File: config.mk
export PLATFORM = asap7
export DESIGN_NAME = byte_unstriping
export DESIGN_NICKNAME = d
export VERILOG_FILES = /design/src/rtl/byte_unstriping.sv
export SDC_FILE = /design/constraint.sdc
export NUM_CORES = 1
export LEC_CHECK = 0
export BUFFER_PORTS_ARGS = -buffer_cell BUFx2_ASAP7_75t_R
export CORE_MARGIN = 1
export CORE_UTILIZATION = 40
export CORNER = BC
export DETAILED_ROUTE_END_ITERATION = 8
export PLACE_DENSITY = 0.59
export SLEW_MARGIN = 15
export SYNTH_ARGS = -nofsm -noshare
export SYNTH_HDL_FRONTEND = slang
export SYNTH_SLANG_ARGS = --single-unit
File: constraint.sdc
# times in ps, capacitances in fF
create_clock -name clk -period 755 [get_ports clk]
set_clock_uncertainty 20 [all_clocks]
set_input_delay 75.5 -clock clk [delete_from_list [all_inputs] [get_ports clk]]
set_output_delay 75.5 -clock clk [all_outputs]
set_load 0.5 [all_outputs]
File: src/rtl/byte_unstriping.sv
// Two-lane receive-side unstriper: samples lane_1/lane_0 on alternating edges and
// reassembles the word stream in a show-ahead FIFO drained by valid/ready.
module byte_unstriping #(
  parameter int DATA_WIDTH = 32,
  parameter int FIFO_DEPTH = 8,
  parameter int CNT_WIDTH  = 16
) (
  input  logic                          clk,
  input  logic                          reset,
  input  logic [DATA_WIDTH-1:0]         lane_0,
  input  logic                          valid_0,
  input  logic [DATA_WIDTH-1:0]         lane_1,
  input  logic                          valid_1,
  input  logic                          out_ready,
  output logic [DATA_WIDTH-1:0]         data_out,
  output logic                          valid_out,
  output logic [$clog2(FIFO_DEPTH):0]   fifo_count,
  output logic                          overflow,
  output logic [CNT_WIDTH-1:0]          word_count
);

  localparam int AW = $clog2(FIFO_DEPTH);

  logic [DATA_WIDTH-1:0] mem [FIFO_DEPTH];
  logic [AW:0]           wr_ptr, rd_ptr, wr_next, rd_next;
  logic                  phase;
  logic                  sample_valid;
  logic [DATA_WIDTH-1:0] sample_data;
  logic                  full, pop, push;
  logic [DATA_WIDTH-1:0] head_next;

  always_comb begin
    sample_valid = phase ? valid_1 : valid_0;
    sample_data  = phase ? lane_1  : lane_0;
    full = (wr_ptr[AW] != rd_ptr[AW]) && (wr_ptr[AW-1:0] == rd_ptr[AW-1:0]);
    pop  = valid_out & out_ready;
    // A pop in the same cycle frees the slot, so a full FIFO can still accept.
    push = sample_valid & (~full | pop);
    wr_next = wr_ptr + (AW+1)'(push);
    rd_next = rd_ptr + (AW+1)'(pop);
    // New head is the word being written when it lands in the slot rd_next points at.
    head_next = (push && (rd_next[AW-1:0] == wr_ptr[AW-1:0])) ? sample_data
                                                              : mem[rd_next[AW-1:0]];
  end

  always_ff @(posedge clk) begin
    if (push) mem[wr_ptr[AW-1:0]] <= sample_data;
  end

  always_ff @(posedge clk) begin
    if (reset) begin
      phase      <= 1'b0;
      wr_ptr     <= '0;
      rd_ptr     <= '0;
      fifo_count <= '0;
      valid_out  <= 1'b0;
      data_out   <= '0;
      overflow   <= 1'b0;
      word_count <= '0;
    end else begin
      phase      <= ~phase;
      wr_ptr     <= wr_next;
      rd_ptr     <= rd_next;
      fifo_count <= wr_next - rd_next;
      valid_out  <= (wr_next != rd_next);
      if (wr_next != rd_next) data_out <= head_next;
      if (sample_valid && !push) overflow <= 1'b1;
      if (push) word_count <= word_count + CNT_WIDTH'(1);
    end
  end

endmodule
# Yosys cells after proc, flatten, opt, wreduce, memory -nomap -nowiden
# Memories as Yosys holds them, arrays and structs flattened. A register that Yosys moved wholly into a read port is not among the register bits.
# Index checks and enable logic that the tools add are counted.
# classes
add_sub_neg	4
eq_ne	3
mux	4
n_bitwise	5
n_reduce_logical	3
# ops
op	count
$mux 32	1
$add 16x1->16 const B	1
$add 4x1->4	2
$ne 4x4->1	1
$sub 4x4->4	1
$eq 3x3->1	1
$mux 1	3
$and 1x1->1	2
$logic_and 1x1->1	2
$not 1->1	2
$logic_not 1->1	1
$ne 1x1->1	1
$or 1x1->1	1
# totals
register_bits	31
ramBits	256
wordCells	27
mem_count	1
# mem_list
memory	depth	width	rd	rd_clocked_by_memory_dff	wr	line	source
mem	8	32	1	1	1	24	logic [DATA_WIDTH-1:0] mem [FIFO_DEPTH];

# Logic depth before layout (Yosys ltp)
# Gate-level depths: netlist of the first run.
# logic_depth
word_depth	7
depth_mapped	11
mapped_depth_nobuf	9

# Worst setup path before layout of the first run
# OpenSTA, ideal clock, no wires.
# synth_timing
path_kind	input port to flip-flop
start	in out_ready
end	reg data_out[30], read port of mem
setup_ps	15.4
arrival_ps	278.0
required_time_ps	719.6
slack_ps	441.7
path_stages	9
n_path_buf	2
cell_sequence	INVx1 OR5x1 AO21x1 AO221x1 BUFx3 BUFx2 OA211x2 OR4x1 NAND2x1
# synth_between
elab_chain_len	5
elab_cells_between_ends	6
cone_classes	add/sub: 2; eq/ne: 1; bitwise: 3
# synth_lines
element	line	source
start: declaration	14	input logic out_ready,
$and 1x1->1 (*)	36	pop = valid_out & out_ready;
$or 1x1->1	38	push = sample_valid & (~full | pop);
$and 1x1->1	38	
$add 4x1->4	39	wr_next = wr_ptr + (AW+1)'(push);
$ne 4x4->1	66	if (wr_next != rd_next) data_out <= head_next;
end: declaration	15	output logic [DATA_WIDTH-1:0] data_out,
# Every way passes the cells marked *; elsewhere a longest branch is shown, timed or not.
# A chain may end at the register's enable or synchronous reset.

# Final worst setup path of the first run
# layout_timing
start	reg rd_ptr[0]
end	reg data_out[29], read port of mem
# layout_between
elab_chain_len	7
elab_cells_between_ends	8
cone_classes	add/sub: 2; eq/ne: 2; bitwise: 3; reduce/logical: 1
# layout_lines
element	line	source
start: declaration	25	logic [AW:0] wr_ptr, rd_ptr, wr_next, rd_next;
start signal: assignment	63	rd_ptr <= rd_next;
$eq 3x3->1	35	full = (wr_ptr[AW] != rd_ptr[AW]) && (wr_ptr[AW-1:0] == rd_ptr[AW-1:0]);
$logic_and 1x1->1	35	
$not 1->1	38	
$or 1x1->1	38	
$and 1x1->1	38	
$add 4x1->4	39	
$ne 4x4->1	66	
# Parallel ways exist; a longest one is shown, timed or not.

==> impl_metrics.toml, run 1 <==
[yosys]
avgSynthCellArea_um2 = 0.125
ys_seq_area_share_pct = 35.9
synth_warnings = 1
synth_common_cells = "DFFHQNx1, NAND2x1, OA21x2"
synth.largest_area_cell = "DFFHQNx1"
synth_seq_cells = 319
ys_types = 32
synth_area_leaders = "DFFHQNx1, OA21x2, NAND2x1, AND2x2, AO21x1"
synthArstFlopShare_pct = 0
synth_area_um2 = 259
yosysMostFrequentCell = "DFFHQNx1"
syn_inst = 2069
synthFlopType = "DFFHQNx1"
synth_nets = 2140
post-synth-top-area-fraction_pct = 35.9

[setup_path]
crit_path_start_kind = "flip-flop"
cp-end-kind = "flip-flop"
critPathArrivalTime_ps = 569
critPathMaxFanout = 75
crit_type = "flip-flop to flip-flop"
cpMaxStageDelayCell = "DFFHQNx2"
critical_path.max_stage_delay_ps = 118
required_ps = 794
crit_chain = "INVx3, AND2x2, AO22x1, OR3x1, AO21x1, OA211x2, OR4x1, NAND2x1"

[drt]
ant_nets = 0
drt_iter0_drc = 429
via_per_inst = 8.31
drc = 0
vias = 18778
drt-total-wl_um = 6470
routedWlPerCell_um = 2.86
firstDrtPassIters = 4

[timing]
relSlewSlack_pct = 19.8
final.setup.worst_slack_ps = 225
finalHoldViolations = 0
rsz0062_at_grt = "false"
period_share_pct = 70.2
worstMarginPinSlew_ps = 257
drv_slew = 0
period_minus_slack_ps = 530
tns_ps = 0
setup_violations = 0
fmax_ghz = 1.89

[layout]
seq_area_um2 = 93.0
nFillCells = 3098
drive_above_1_share_pct = 38.6
multiInputGateArea_um2 = 147
fin_nets = 2086
antennaDiodeCount = 0
final_cells = 2259
area_growth_pct = 3.77

[power]
pwr-share-seq_pct = 42.0
vdd_drop_max_uv = 2600
p_per_area_nw_per_um2 = 10200
p_int_mw = 1.90
combPwrFrac_pct = 39.2
power.leakage_nw = 173
clkPwrFrac_pct = 18.9
total_power_mw = 2.74
switching_power_uw = 842
p_sw_share_pct = 30.7

[clock_network]
clk_pin_slew_ps = 16
postCtsSetupRepairBufs = 0
cts_tree = "done"
ctsResizeCount = 0
clkLatencyLatePin_ps = 68
htreeDepth = 1
clock-sinks = 319
cts_hold_buf = 0
ctsRootBufferMaster = "BUFx8"
cts_buffers = 19
cts_max_path_buffers = 3

[global_routing]
grt_pass1_wl_um = 9610
grt_overflow = 0
grt_pass1_vias = 16744
grtUsageTotal_pct = 9.97
grt_max_degree = 76

[placement]
post-dp-hpwl_um = 3450
dp_cells = 2227
dp_slack_ps = 221
port-buffer-count = 122
gp_congestion = 0.548

[die]
dieWidth_um = 27.4
die_area_um2 = 753
pin_count = 123
die_y_um = 27.4
core-area_um2 = 637
rows = 93
start_util_pct = 40.6

[run_status]
status = "complete, no violations"

[job]
max-cap-violations = 0

[worst_hold_path]
hp-class = "flip-flop to flip-flop"
-- cells in the final DEF (no fill, tap or decap), types with 35 or more instances in the layout --
master / n
BUFx2: 124
DFFHQNx1: 318
NAND2x1: 296
NOR2x1: 38
AO21x1: 197
OR3x1: 74
AO221x1: 96
AO22x1: 96
AND2x2: 248
OA21x2: 291
INVx1: 66
OR4x1: 35
-- metal layers --
| metal | GRT usage (%) | routed length, um | part of all wire (%) | vias to the layer above |
|---|---|---|---|---|
| M1 | - | - | - | 7050 |
| M2 | 22.9 | 2490 | 38 | 10460 |
| M3 | 21.7 | 3300 | 51 | 1074 |
| M4 | 1.61 | 490 | 7.6 | 190 |
| M5 | 1.91 | 192 | 3.0 | 2 |
| M6 | 0 | 0 | 0 | 2 |
| M7 | 0 | 2 | 0.031 | - |
-- metrics by stage --
step | cell area, um^2 | hold WS, ps | utilization, %
after global placement | 261 | 22.4 | 40.9
after floorplan | 259 | 20.9 | -
after CTS | 269 | 22.8 | 42.2
after detailed placement | 261 | 22.2 | 40.9
final | 269 | 22.5 | 42.2
after global routing | 269 | 24.2 | 42.2
-- cell type report --
class | count | area share (%)
clock buffers | 29 | 2.79
clock inverters | 3 | 0.222
inverters | 67 | 1.10
multi-input cells | 1467 | 54.8
flip-flops and latches | 319 | 34.6
well taps | 233 | 2.53
repair buffers | 141 | 3.95
-- critical path, delay by kind of cell, from the launching register on --
kind | cells | cell delay [ps]
simple gates | 4 | 161
flops | 1 | 118
buf+inv | 1 | 100
compound gates | 3 | 78
-- state kept, by name, summed over array words and instances, names as in the netlist --
signal / count
valid_out: 1
rd_ptr: 4
fifo_count: 4
data_out: 32
phase: 1
word_count: 16
overflow: 1
wr_ptr: 4
mem: 256
-- cell families (layout without fill, tap and decap cells) --
kind of cell	Yosys count	count (layout)	synth area share [%]
AND/OR/NAND/NOR	719	719	24.6
AO/OA/AOI/OAI	726	726	30.8
adder cells (fa/ha/maj)	2	2	0.158
flip-flops	319	319	35.9
XOR/XNOR	20	20	1.26
buffers and inverters	283	240	7.29
-- power groups by stage --
stage	logic, mW	registers (mW)	clock network (mW)
after floorplan	0.968	1.14	0
after global placement	1.06	1.17	0
after detailed placement	1.07	1.17	0
after CTS	1.07	1.15	0.522
after global routing	1.12	1.16	0.540
final	1.07	1.15	0.517
-- worst paths after layout --
| path | from | end | slack (ps) | cells past startpoint |
|---|---|---|---|---|
| max | rd_ptr[0] | data_out[29] | 225 | 8 |
| min | data_out[11] | data_out[11] | 23 | 2 |
| max reg2reg | rd_ptr[0] | data_out[29] | 225 | 8 |
| min reg2reg | data_out[11] | data_out[11] | 23 | 2 |
Power figures use the tool's default switching activity.
==> run 2: changes to the inputs <==
--- a/config.mk
+++ b/config.mk
@@ -5,6 +5,7 @@
 export SDC_FILE = /design/constraint.sdc
 export NUM_CORES = 1
 export LEC_CHECK = 0
+export ABC_AREA = 1
 export BUFFER_PORTS_ARGS = -buffer_cell BUFx2_ASAP7_75t_R
 export CORE_MARGIN = 1
 export CORE_UTILIZATION = 40
==> constraint.sdc (replaced) <==
# times in ps, capacitances in fF
create_clock -name clk -period 540 [get_ports clk]
set_clock_uncertainty 20 [all_clocks]
set_input_delay 54 -clock clk [delete_from_list [all_inputs] [get_ports clk]]
set_output_delay 54 -clock clk [all_outputs]
set_load 0.5 [all_outputs]
==> run 2 against run 1 <==
  * Maximum frequency up 29%
  * Core utilization about the same
  * Non-clock buffer count up 9
  * Critical path depth up 3
  * Hold slack worse by 17 ps
  * Critical endpoint is now data_out[10]
  * Largest power group unchanged
  * Highest routed layer is now M5
==> impl_metrics.toml, run 2 <==
[run_status]
status = "complete, no violations"

[power]
vdd_drop_max_uv = 4800
clkPwrFrac_pct = 19.8
p_sw_share_pct = 36.4
power.leakage_nw = 162
switching_power_mw = 1.29
p_int_mw = 2.27
combPwrFrac_pct = 39.5
pwr-share-seq_pct = 40.7
p_per_area_nw_per_um2 = 13600

[die]
dieWidth_um = 27.0
rows = 92
die_area_um2 = 730
start_util_pct = 40.4
pin_count = 123
core-area_um2 = 620
die_y_um = 27.0

[drt]
m4_length_um = 364
firstDrtPassIters = 4
vias = 17095
routedWlPerCell_um = 2.40
top_layer_used = "M5"
m2Wirelength_um = 2370
drt_iter0_drc = 223
m3_length_um = 2750
via_per_inst = 7.38
drt-total-wl_um = 5560
ant_nets = 0
drc = 0

[layout]
final_common_cell = "DFFHQNx1"
area_growth_pct = 4.35
drive_above_1_share_pct = 14.3
final_cells = 2316
largest_register_ffs = 256
nFillCells = 3133
fin_nets = 2191
antennaDiodeCount = 0
layout_common_cells = "DFFHQNx1, AO21x1, INVx1"

[clock_network]
clk_pin_slew_ps = 15
ctsRootBufferMaster = "BUFx8"
clkLatencyLatePin_ps = 68
cts_max_path_buffers = 3
cts_tree = "done"
postCtsSetupRepairBufs = 0
clock-sinks = 319
htreeDepth = 1
cts_buffers = 18

[setup_path]
required_ps = 572
critPathLaunch = "wr_ptr[0]"
crit_path_start_kind = "flip-flop"
cp-end-kind = "flip-flop"
crit_type = "flip-flop to flip-flop"
rr_startpoint = "wr_ptr[0]"
critPathArrivalTime_ps = 444
critPathMaxFanout = 33

[timing]
rsz0062_at_grt = "false"
drv_slew = 0
fmax_ghz = 2.43
finalHoldViolations = 0
tns_ps = 0
setup_violations = 0
worstMarginPinSlew_ps = 219
relSlewSlack_pct = 31.7
period_share_pct = 76.2
period_minus_slack_ps = 411
final.setup.worst_slack_ps = 129

[global_routing]
grt_pass1_wl_um = 8500
grt_max_degree = 85
grt_overflow = 0
grt_pass1_vias = 15489
grtUsageTotal_pct = 9.04

[yosys]
yosysMostFrequentCell = "DFFHQNx1"
synth_seq_cells = 319
synth_nets = 2169
synth.largest_area_cell = "DFFHQNx1"
post-synth-top-area-fraction_pct = 37.1
synthFlopType = "DFFHQNx1"
synth_common_cells = "DFFHQNx1, AO21x1, INVx1"
synth_area_leaders = "DFFHQNx1, AO21x1, NAND2x1, NOR2x1, OAI21x1"
ys_seq_area_share_pct = 37.1
synth_area_um2 = 250
synth_warnings = 1
ys_types = 32
synthArstFlopShare_pct = 0
syn_inst = 2098
avgSynthCellArea_um2 = 0.119

[placement]
dp_slack_ps = 134
dp_cells = 2283
port-buffer-count = 122
gp_congestion = 0.549
post-dp-hpwl_um = 3370

[worst_hold_path]
hold_start = "lane_1[0]"
hp-class = "input pin to flip-flop"

[job]
max-cap-violations = 0
## run 2: worst paths after layout
check,depth (start not counted),endpoint,slack (ps)
worst max-delay path,11,data_out[10],129
worst min-delay path,6,data_out[0],6
worst max register to register,11,data_out[10],129
worst min register to register,2,word_count[9],25
## run 2: layer usage
metal  vias up  track usage, %
M7           -               0
M6           0               0
M5           0           0.920
M4          95            1.43
M3         712            19.1
M2        9579            22.2
M1        6709               -
## run 2: repair_timing
action                    CTS  global route
hold endpoints to repair   18             0
gates resized for setup     0             0
hold buffers                1             0
## run 2: cell families (layout without fill, tap and decap cells)
| family | after synthesis | after routing | synth area share, % |
|---|---|---|---|
| AND/OR/NAND/NOR | 669 | 669 | 24.7 |
| XOR/XNOR | 22 | 22 | 1.44 |
| adder cells (fa/ha/maj) | 2 | 2 | 0.163 |
| flip-flops | 319 | 319 | 37.1 |
| buffers and inverters | 452 | 486 | 10.9 |
| AO/OA/AOI/OAI | 634 | 634 | 25.6 |
## run 2: final cells by class
| class | count | area, um^2 | share of cell area (%) |
|---|---|---|---|
| timing repair buffer | 150 | 11.7 | 4.47 |
| clock inverter | 2 | 0.146 | 0.0558 |
| multi-input combinational | 1327 | 130 | 49.8 |
| clock buffer | 30 | 7.44 | 2.84 |
| inverter | 304 | 13.4 | 5.14 |
| sequential | 319 | 93.0 | 35.6 |
| tap | 184 | 5.37 | 2.05 |
## run 2: critical path, stage by stage, from the launching register on
cell and delay [ps]:
DFFHQNx1 67, XNOR2x1 28, NAND3x1 11, OAI21x1 47, NOR2x2 29, NAND2x2 16
NAND2x1 12, AOI21x1 15, NOR2x2 50, INVx8 40, OAI21x1 16, AOI21x1 11
## run 2: per-stage QoR
step	utilization (%)	power, mW	hold WS [ps]	cell area, um^2
6_report	42.2	3.56	5.67	261
4_1_cts	42.2	3.57	3.81	261
3_5_place_dp	40.9	2.88	24.4	254
2_1_floorplan	-	2.75	22.6	250
3_3_place_gp	40.9	2.88	23.8	254
5_1_grt	42.2	3.67	3.09	261
## run 2: power by group through the flow
stage	logic [mW]	registers, mW	clock network, mW
2_1_floorplan	1.28	1.47	0
3_3_place_gp	1.40	1.48	0
3_5_place_dp	1.40	1.48	0
4_1_cts	1.41	1.45	0.713
5_1_grt	1.48	1.46	0.735
6_report	1.41	1.45	0.705
